[src/rtl/mem_arbiter.sv]
// Two-requester memory arbiter: a data port and a read-only fetch port share one RAM.
// Each access runs IDLE -> ACC -> RESP, and fetch is forced through after STARVE_LIMIT lost arbitrations.
module mem_arbiter #(
    parameter int unsigned MAX_SIZE     = 2048,
    parameter int unsigned STARVE_LIMIT = 4
) (
    input  logic        clk_i,
    input  logic        rst_n_i,
    input  logic        d_req_i,
    input  logic        d_we_i,
    input  logic [63:0] d_addr_i,
    input  logic [63:0] d_wdata_i,
    output logic        d_ack_o,
    output logic [63:0] d_rdata_o,
    output logic        d_err_o,
    input  logic        f_req_i,
    input  logic [63:0] f_addr_i,
    output logic        f_ack_o,
    output logic [63:0] f_rdata_o,
    output logic        f_err_o,
    output logic [63:0] ram_addr_o,
    output logic [63:0] ram_wdata_o,
    output logic        ram_re_o,
    output logic        ram_we_o,
    input  logic [63:0] ram_rdata_i,
    output logic        busy_o
);

    localparam logic [63:0] LAST_ADDR = 64'(MAX_SIZE) - 64'd8;
    localparam int unsigned CNT_W = $clog2(STARVE_LIMIT + 2);
    localparam logic [CNT_W-1:0] STARVE_MAX = CNT_W'(STARVE_LIMIT);

    typedef enum logic [1:0] {
        IDLE,
        ACC,
        RESP
    } state_t;

    state_t           state;
    logic [CNT_W-1:0] starve_cnt;
    logic             fetch_q;
    logic             we_q;
    logic [63:0]      addr_q;
    logic [63:0]      wdata_q;

    logic             grant_f;
    logic             in_acc;
    logic             addr_ok;
    logic [63:0]      acc_rdata;

    always_comb begin
        grant_f   = f_req_i && (!d_req_i || (starve_cnt == STARVE_MAX));
        in_acc    = (state == ACC);
        addr_ok   = (addr_q <= LAST_ADDR);
        acc_rdata = (!we_q && addr_ok) ? ram_rdata_i : '0;
    end

    // RAM side is decoded from the latched fields; the write strobe also drops
    // with reset so an access aborted in ACC never commits to memory.
    assign ram_addr_o  = in_acc ? addr_q : '0;
    assign ram_wdata_o = (in_acc && we_q) ? wdata_q : '0;
    assign ram_re_o    = in_acc && !we_q && addr_ok;
    assign ram_we_o    = in_acc && we_q && addr_ok && rst_n_i;
    assign busy_o      = (state != IDLE);

    always_ff @(posedge clk_i) begin
        if (!rst_n_i) begin
            state      <= IDLE;
            starve_cnt <= '0;
            fetch_q    <= 1'b0;
            we_q       <= 1'b0;
            addr_q     <= '0;
            wdata_q    <= '0;
            d_ack_o    <= 1'b0;
            d_rdata_o  <= '0;
            d_err_o    <= 1'b0;
            f_ack_o    <= 1'b0;
            f_rdata_o  <= '0;
            f_err_o    <= 1'b0;
        end else begin
            d_ack_o   <= 1'b0;
            d_rdata_o <= '0;
            d_err_o   <= 1'b0;
            f_ack_o   <= 1'b0;
            f_rdata_o <= '0;
            f_err_o   <= 1'b0;
            unique case (state)
                IDLE: begin
                    if (f_req_i && !grant_f) begin
                        starve_cnt <= (starve_cnt == STARVE_MAX) ? starve_cnt
                                                                 : starve_cnt + 1'b1;
                    end else begin
                        starve_cnt <= '0;
                    end
                    if (d_req_i || f_req_i) begin
                        fetch_q <= grant_f;
                        we_q    <= !grant_f && d_we_i;
                        addr_q  <= grant_f ? f_addr_i : d_addr_i;
                        wdata_q <= grant_f ? '0 : d_wdata_i;
                        state   <= ACC;
                    end
                end
                ACC: begin
                    if (fetch_q) begin
                        f_ack_o   <= 1'b1;
                        f_rdata_o <= acc_rdata;
                        f_err_o   <= !addr_ok;
                    end else begin
                        d_ack_o   <= 1'b1;
                        d_rdata_o <= acc_rdata;
                        d_err_o   <= !addr_ok;
                    end
                    state <= RESP;
                end
                RESP: begin
                    state <= IDLE;
                end
                default: begin
                    state <= IDLE;
                end
            endcase
        end
    end

endmodule
[config.mk]
export PLATFORM = asap7
export DESIGN_NAME = mem_arbiter
export DESIGN_NICKNAME = d
export VERILOG_FILES = /design/src/rtl/mem_arbiter.sv
export SDC_FILE = /design/constraint.sdc
export NUM_CORES = 1
export LEC_CHECK = 0
export BUFFER_PORTS_ARGS = -buffer_cell BUFx2_ASAP7_75t_R
export CAP_MARGIN = 0
export CORE_ASPECT_RATIO = 0.5
export CORE_MARGIN = 0.5
export CORE_UTILIZATION = 55
export CORNER = BC
export CTS_BUF_LIST = BUFx4_ASAP7_75t_R BUFx8_ASAP7_75t_R
export DETAILED_ROUTE_END_ITERATION = 6
export PLACE_DENSITY = 0.89
export SYNTH_ARGS = -nofsm -noshare
export SYNTH_HDL_FRONTEND = slang
export SYNTH_SLANG_ARGS = --single-unit
[constraint.sdc]
# times in ps, capacitances in fF
create_clock -name clk_i -period 810 [get_ports clk_i]
set_clock_uncertainty 10 [all_clocks]
set_input_delay 243 -clock clk_i [delete_from_list [all_inputs] [get_ports clk_i]]
set_output_delay 243 -clock clk_i [all_outputs]
set_load 3 [all_outputs]
==> run_results.csv, run 1 <==
group,metric,value,unit
synth,avgSynthCellArea,0.128,um^2
synth,postSynthCellCount,1277,
floorplanning,die_y,13.2,um
routing,viasPerCell,7.25,
global_routing,grt_overflow,0,
floorplanning,die_area,334,um^2
finish,nets,1988,
cts,cts_inserted_buffers,27,
power,power.leakage,125,nW
cts,cts_max_level,1,
synth,synthesis.nets,1538,
worst_setup_path,timing.reg2reg.setup_slack,450,ps
synth,ys_ff_latch,267,
worst_setup_path,worstPathRequired,557,ps
sta,fmax,1620,MHz
cts,cts_setup_buffers,0,
sta,slew_violations,0,
routing,ant_nets,0,
worst_hold_path,min_to,"d_ack_o",
cts,cts_resized,0,
sta,slew_headroom,27.8,%
global_routing,grt_usage,14.2,%
cts,clkSlewWorstSetupHoldPaths,13,ps
synth,syn_area,163,um^2
floorplanning,die_x,25.4,um
sta,setup_tns,0,ps
power,peakVddDrop,0.00174,V
sta,fin_crit_sh,76.1,%
worst_setup_path,arrival,363,ps
worst_setup_path,r2r-start,"addr_q[44]",
finish,final_area,203,um^2
routing,route.detailed.drc,0,
finish,fillCellCount,1364,
global_routing,grt_max_degree,91,
placed_design,dpl.hpwl,3050,um
routing,drt-initial-drc-count,363,
sta,tightestPinTransition,231,ps
sta,rsz0062_at_grt,"no",
global_routing,grt_pass1_vias,12600,
worst_setup_path,reg2reg_depth,6,
floorplanning,start_util,56.5,%
finish,drive_above_1_share,43.7,%
worst_hold_path,min_path_cells,2,
floorplanning,pin_count,524,
worst_setup_path,crit_chain,"INVx1, NAND2x2, OR2x2, BUFx3, NOR2x1, BUFx2",
synth,seq_area_frac_synth,47.7,%
routing,wire_per_inst,2.24,um
cts,cts-root-buf,"BUFx8",
sta,hold_viol_final,0,
placed_design,gp_routability_congestion,0.652,
synth,synth_cell_type_count,21,
global_routing,grt_pass1_wl,6140,um
sta,min_period,616,ps
worst_setup_path,path_class,"reg -> out",
worst_hold_path,hp-class,"reg -> reg",
placed_design,post-place-ws,209,ps
worst_setup_path,cp_max_fo,45,
worst_setup_path,crit_buf_inv,3,
power,power.density,5420,nW/um^2
finish,n_antenna_cell,0,
worst_setup_path,critPathMaxStageDelay,82,ps
cts,clock_sinks,267,
floorplanning,design.core.area,289,um^2
cts,insertion_delay,63,ps
finish,syn2layout_area_growth,24.2,%
flow_run,maxCapViolations,0,
cts,cts_tree,"built",
worst_setup_path,cp_slowest_cell,"OR2x2",
worst_setup_path,crit_path_end_kind,"primary output",
floorplanning,row_count,44,
worst_setup_path,r2r-end,"d_rdata_o[39]",
routing,vias,13300,
cts,ctsHoldBuffers,0,
cts,clock_path_buffers,3,
routing,wirelength,4090,um
sta,final-setup-viol-count,0,
placed_design,io_buffers,523,
synth,ys_warn_count,1,
worst_setup_path,cp-start-kind,"register",
routing,first_pass_iters,6,
status,status,"finished clean",
worst_hold_path,worstHoldStart,"fetch_q",
sta,setup_slack,194,ps
worst_setup_path,critPathTopFamily,"simple AND/OR/NAND/NOR gates",
placed_design,place_area,196,um^2
## how the worst max path moves through the flow
stage | from | slack, ps | cells after the start | to
2_1_floorplan | rst_n_i | 246 | 3 | ram_we_o
3_3_place_gp | rst_n_i | 210 | 3 | ram_we_o
3_5_place_dp | rst_n_i | 209 | 3 | ram_we_o
4_1_cts | state[0] | 202 | 6 | ram_wdata_o[62]
5_1_grt | state[0] | 185 | 6 | ram_wdata_o[42]
6_report | state[0] | 194 | 6 | ram_wdata_o[62]
## final cells by class
cell class                 instances  area [um^2]  area share (%)
clock buffer                      39         6.31            3.11
clock inverter                     3        0.190          0.0935
inverter                         138         6.04            2.98
multi-input combinational        758         70.5            34.8
sequential                       267         77.9            38.4
tap                               88         2.57            1.27
timing repair buffer             535         39.3            19.4
## logic make-up after synthesis
group / synth area share [%]
AO/OA/AOI/OAI: 12.6
buffers and inverters: 9.19
AND/OR/NAND/NOR: 30.3
flip-flops: 47.7
XOR/XNOR: 0.197
## where the power goes
part	internal (mW)	switching, mW	total, mW
clock	0.199	0.166	0.366
sequential	0.531	0.0255	0.556
combinational	0.0894	0.0866	0.176
total	0.819	0.279	1.10
## per-stage QoR
stage	std cells	utilization [%]	total power, mW	hold slack (ps)
detailed placement	1786	68.0	0.744	39.3
finish	1828	70.2	1.10	34.9
CTS	1828	70.2	1.10	35.2
floorplan	1277	-	0.697	35.6
global route	1828	70.2	1.12	35.3
global placement	1786	68.0	0.741	37.5
## routing by layer
| metal | part of all wire (%) | wire length, um | GRT usage [%] |
|---|---|---|---|
| M7 | 0 | 0 | 0 |
| M6 | 0 | 0 | 0 |
| M5 | 8.2 | 334 | 6.08 |
| M4 | 13 | 519 | 4.84 |
| M3 | 48 | 1970 | 29.0 |
| M2 | 31 | 1270 | 29.2 |
## cell usage in the layout (no fill, tap or decap), types with 3 or more instances in the layout
cell / n
NAND2x1: 67
BUFx8: 32
BUFx2: 523
AND2x2: 5
NOR2x1: 195
AND3x1: 226
OA211x2: 65
OA21x2: 67
DFFHQNx1: 267
BUFx4: 7
INVx1: 138
AO21x1: 64
AND4x1: 13
AND3x2: 40
BUFx3: 10
OAI21x1: 3
## worst reg2reg max path, stage delays in order (launching register included)
cell and delay [ps]:
DFFHQNx1 48, AND4x1 27, AND5x1 31, AND3x1 19, AND4x2 82, BUFx3 76
AND3x2 59
## cells in the mapped netlist
cell type  count  share of area, %
DFFHQNx1     267                48
AND3x1       226                12
NOR2x1       195                10
INVx1        138               3.7
BUFx2        105               4.7
NAND2x1       69               3.7
OA21x2        67               4.2
OA211x2       65               4.6
AO21x1        64               3.4
AND3x2        40               2.5
AND4x1        13              0.81
BUFx6f         9              0.80
AND2x2         5              0.27
OAI21x1        3              0.21
AND5x1         2              0.14
OR3x1          2              0.11
OR4x1          2              0.13
XOR2x2         2              0.20
AND4x2         1             0.071
AO32x1         1             0.071
OR2x2          1             0.054
## registers in the layout, summed over array words and instances (netlist names)
| name | count |
|---|---|
| f_ack_o | 1 |
| d_ack_o | 1 |
| state | 2 |
| wdata_q | 64 |
| d_rdata_o | 64 |
| f_rdata_o | 64 |
| addr_q | 64 |
| we_q | 1 |
| starve_cnt | 3 |
| fetch_q | 1 |
| f_err_o | 1 |
| d_err_o | 1 |
Power figures use the tool's default switching activity.
==> run 2: changes to the inputs <==
CORE_UTILIZATION = 46   (was 55)
PLACE_DENSITY = 0.8   (was 0.89)
clock period = 500 ps   (was 810 ps; I/O delays follow)
==> run_results.csv, run 2 (synthesis results as in run 1) <==
group,metric,value,unit
routing,wire_per_inst,2.22,um
floorplanning,design.core.area,351,um^2
floorplanning,pin_count,524,
placed_design,gp_routability_congestion,0.603,
global_routing,use_m4,3.87,%
global_routing,grt_pass1_wl,6170,um
sta,hold_viol_final,0,
sta,rsz0062_at_grt,"no",
floorplanning,row_count,49,
cts,insertion_delay,66,ps
routing,vias,13100,
power,power.share.clock,34.3,%
flow_run,maxCapViolations,0,
routing,wirelength,4150,um
worst_setup_path,cp-startpoint,"state[0]",
cts,ctsHoldBuffers,0,
sta,setup_tns,0,ps
sta,slew_headroom,12.3,%
placed_design,dpl.hpwl,3010,um
cts,clock_path_buffers,3,
global_routing,grt-busiest-layer,"M2",
finish,n_antenna_cell,0,
placed_design,io_buffers,523,
global_routing,grt_max_degree,134,
sta,min_period,454,ps
global_routing,grt_usage,12.1,%
floorplanning,die_y,14.3,um
cts,cts-root-buf,"BUFx8",
sta,fin_crit_sh,90.7,%
finish,drive_above_1_share,44.0,%
global_routing,gr-usage-m2,26.2,%
finish,nets,1993,
worst_setup_path,r2r-end,"d_rdata_o[24]",
global_routing,grt_pass1_vias,12200,
power,power.density,8840,nW/um^2
sta,slew_violations,0,
cts,cts_setup_buffers,0,
floorplanning,start_util,46.4,%
sta,fmax,2200,MHz
finish,final_common_cell,"BUFx2",
floorplanning,die_area,396,um^2
worst_setup_path,path_class,"reg -> out",
worst_setup_path,cp-start-kind,"register",
global_routing,grt_overflow,0,
global_routing,grtUsagem3,22.7,%
power,peakVddDrop,0.00384,V
power,p_comb_share,16.0,%
worst_setup_path,worstPathRequired,340,ps
cts,cts_resized,0,
worst_hold_path,hp-class,"reg -> reg",
routing,drt-initial-drc-count,353,
cts,cts_tree,"built",
power,p_seq_share,49.7,%
cts,clock_sinks,267,
power,p_sw_share,25.9,%
worst_setup_path,arrival,294,ps
finish,mostFrequentLayoutCells,"BUFx2 (523), DFFHQNx1 (267), AND3x1 (226)",
worst_setup_path,cp_max_fo,64,
routing,route.detailed.drc,0,
sta,tightestPinTransition,281,ps
cts,cts_max_level,1,
worst_setup_path,crit_path_end_kind,"primary output",
cts,clkSlewWorstSetupHoldPaths,13,ps
finish,fillCellCount,1828,
status,status,"finished clean",
worst_setup_path,reg2reg_depth,6,
power,power,1.81,mW
routing,first_pass_iters,6,
finish,syn2layout_area_growth,25.6,%
routing,ant_nets,0,
power,power.leakage,126,nW
power,p_sw,469,uW
sta,final-setup-viol-count,0,
routing,viasPerCell,7.01,
floorplanning,die_x,27.6,um
cts,cts_inserted_buffers,28,
worst_setup_path,timing.reg2reg.setup_slack,174,ps
power,p_int,1.34,mW
worst_setup_path,r2r-start,"addr_q[33]",
worst_setup_path,crit_end,"ram_addr_o[22]",
-- run 2: cell type report --
class | instances | area, um^2 | area share, %
clock inverter | 7 | 0.452 | 0.220
multi-input combinational | 758 | 70.5 | 34.4
sequential | 267 | 77.9 | 38.0
clock buffer | 40 | 6.49 | 3.17
timing repair buffer | 539 | 40.1 | 19.6
tap | 123 | 3.59 | 1.75
inverter | 138 | 6.04 | 2.94
-- run 2: metrics by stage --
step / util [%] / setup slack [ps] / hold slack, ps / instances / instance area, um^2
global route: 58.3 / 50.9 / 34.0 / 1872 / 205
global placement: 56.3 / 121 / 37.9 / 1825 / 198
finish: 58.3 / 46.4 / 33.7 / 1872 / 205
floorplan: - / 122 / 35.6 / 1277 / 163
CTS: 58.3 / 62.6 / 34.0 / 1872 / 205
detailed placement: 56.3 / 121 / 38.3 / 1825 / 198
-- run 2: power by group through the flow --
stage	clock (mW)	combinational (mW)	sequential (mW)
final	0.622	0.289	0.901
after global routing	0.650	0.298	0.902
after CTS	0.625	0.284	0.901
after detailed placement	0	0.284	0.925
after global placement	0	0.282	0.925
after floorplan	0	0.209	0.920
-- run 2: how the worst min path moves through the flow --
stage                       start      end  slack [ps]  depth (start not counted)
after floorplan           fetch_q  d_ack_o          36                          2
after global placement    fetch_q  d_ack_o          38                          2
after detailed placement  fetch_q  d_ack_o          38                          2
after CTS                 fetch_q  d_ack_o          34                          2
after global routing      fetch_q  d_ack_o          34                          2
final                     fetch_q  d_ack_o          34                          2
-- run 2: layer usage --
metal  vias up  wire (um)
M1        5077          -
M2        6532       1380
M3        1024       1860
M4         494        444
M5           2        459
M6           0          0
M7           -          0
-- run 2: critical path: stages (launching register included) --
cell	delay, ps
DFFHQNx1	41
INVx1	16
NAND2x2	12
BUFx6f	21
NOR2x1	24
BUFx2	25
==> run 3: changes to the inputs <==
CELL_PAD_IN_SITES_DETAIL_PLACEMENT = 0   (was not set)
CELL_PAD_IN_SITES_GLOBAL_PLACEMENT = 2   (was not set)
CORE_UTILIZATION = 28   (was 46)
PLACE_DENSITY = not set   (was 0.8)
PLACE_DENSITY_LB_ADDON = 0.1   (was not set)
SKIP_CTS_REPAIR_TIMING = 1   (was not set)
==> run_results.csv, run 3 (synthesis results as in run 1) <==
group,metric,value,unit
cts,cts_tree,"built",
global_routing,grt_overflow,0,
worst_setup_path,cp_max_fo,31,
placed_design,gp_routability_congestion,0.540,
cts,cts_max_level,1,
routing,route.detailed.drc,0,
finish,drive_above_1_share,44.3,%
finish,mostFrequentLayoutCells,"BUFx2 (523), DFFHQNx1 (267), AND3x1 (226)",
sta,final-setup-viol-count,0,
cts,insertion_delay,68,ps
flow_run,maxCapViolations,0,
cts,clock_path_buffers,3,
sta,slew_headroom,12.1,%
finish,final_common_cell,"BUFx2",
floorplanning,die_y,18.1,um
global_routing,grt_pass1_wl,6720,um
cts,cts-root-buf,"BUFx8",
worst_hold_path,hp-class,"reg -> reg",
routing,wirelength,4580,um
floorplanning,row_count,63,
sta,setup_tns,0,ps
power,power,1.88,mW
worst_setup_path,timing.reg2reg.setup_slack,165,ps
routing,viasPerCell,6.62,
worst_hold_path,worstHoldStart,"fetch_q",
sta,min_period,443,ps
sta,hold_viol_final,0,
placed_design,io_buffers,523,
power,peakVddDrop,0.00305,V
routing,ant_nets,0,
global_routing,grt_usage,8.47,%
routing,vias,12700,
floorplanning,start_util,28.2,%
worst_setup_path,crit_path_end_kind,"primary output",
worst_setup_path,arrival,283,ps
status,status,"finished clean",
finish,syn2layout_area_growth,27.2,%
cts,clkSlewWorstSetupHoldPaths,12,ps
worst_setup_path,r2r-start,"addr_q[32]",
global_routing,grt_pass1_vias,12600,
cts,clock_sinks,267,
worst_setup_path,reg2reg_depth,6,
sta,tightestPinTransition,281,ps
power,power.density,9050,nW/um^2
worst_setup_path,cp-start-kind,"register",
worst_hold_path,min_path_cells,2,
routing,wire_per_inst,2.39,um
finish,nets,1999,
global_routing,grt_max_degree,133,
routing,drt-initial-drc-count,211,
sta,fin_crit_sh,88.6,%
worst_setup_path,r2r-end,"d_rdata_o[24]",
cts,cts_inserted_buffers,30,
sta,slew_violations,0,
finish,n_antenna_cell,0,
worst_setup_path,worstPathRequired,340,ps
floorplanning,die_area,635,um^2
sta,rsz0062_at_grt,"no",
worst_hold_path,min_to,"d_err_o",
floorplanning,pin_count,524,
floorplanning,design.core.area,580,um^2
worst_setup_path,path_class,"reg -> out",
power,power.leakage,128,nW
routing,first_pass_iters,4,
sta,fmax,2260,MHz
floorplanning,die_x,35.1,um
placed_design,dpl.hpwl,3380,um
## run 3: cell types whose count changed in the layout (fill, tap and decap cells not counted)
cell,before,now
INVx3,1,0
BUFx3,6,10
CKINVDCx6p67,0,1
INVx5,0,1
INVx4,1,0
BUFx8,33,40
BUFx4,7,5
## run 3: layout make-up
class / count / area, um^2
fillers: 3011 / 372
flip-flops and latches: 267 / 77.9
multi-input cells: 758 / 70.5
repair buffers: 543 / 40.5
clock buffers: 45 / 7.51
inverters: 138 / 6.04
well taps: 158 / 4.61
clock inverters: 7 / 0.744
## run 3: critical path: stages (launching register included)
cell and delay, ps:
DFFHQNx1 41, INVx1 16, NAND2x2 12, OR2x2 60, BUFx6f 36, NOR2x1 10
BUFx2 18
## run 3: metal layers
metal	vias to the layer above	track usage, %	part of all wire [%]	routed length (um)
M3	752	18.6	50	2280
M1	5092	-	-	-
M5	2	4.86	11	509
M4	470	2.64	5.9	272
M6	0	0	0	0
M2	6371	15.2	33	1520
M7	-	0	0	0
## run 3: where the power goes
group / internal, mW / switching (mW)
registers: 0.860 / 0.0399
clock network: 0.390 / 0.304
logic: 0.146 / 0.140
total: 1.40 / 0.484
## run 3: stage by stage
| step | cell area, um^2 | hold slack [ps] | setup slack [ps] | cells | utilization (%) |
|---|---|---|---|---|---|
| CTS | 208 | 36.0 | 56.2 | 1916 | 35.8 |
| global route | 208 | 39.8 | 39.8 | 1916 | 35.8 |
| finish | 208 | 36.4 | 56.9 | 1916 | 35.8 |
| floorplan | 163 | 35.6 | 122 | 1277 | - |
| global placement | 199 | 37.8 | 132 | 1864 | 34.4 |
| detailed placement | 199 | 40.2 | 129 | 1864 | 34.4 |
## run 3: how the worst max path moves through the flow
stage / from / end / slack (ps) / cells after the start
final: state[0] / ram_wdata_o[39] / 57 / 6
after global placement: state[0] / ram_wdata_o[35] / 132 / 6
after floorplan: rst_n_i / ram_we_o / 122 / 3
after detailed placement: state[0] / ram_wdata_o[44] / 129 / 6
after global routing: state[0] / ram_wdata_o[38] / 40 / 6
after CTS: state[0] / ram_wdata_o[44] / 56 / 6
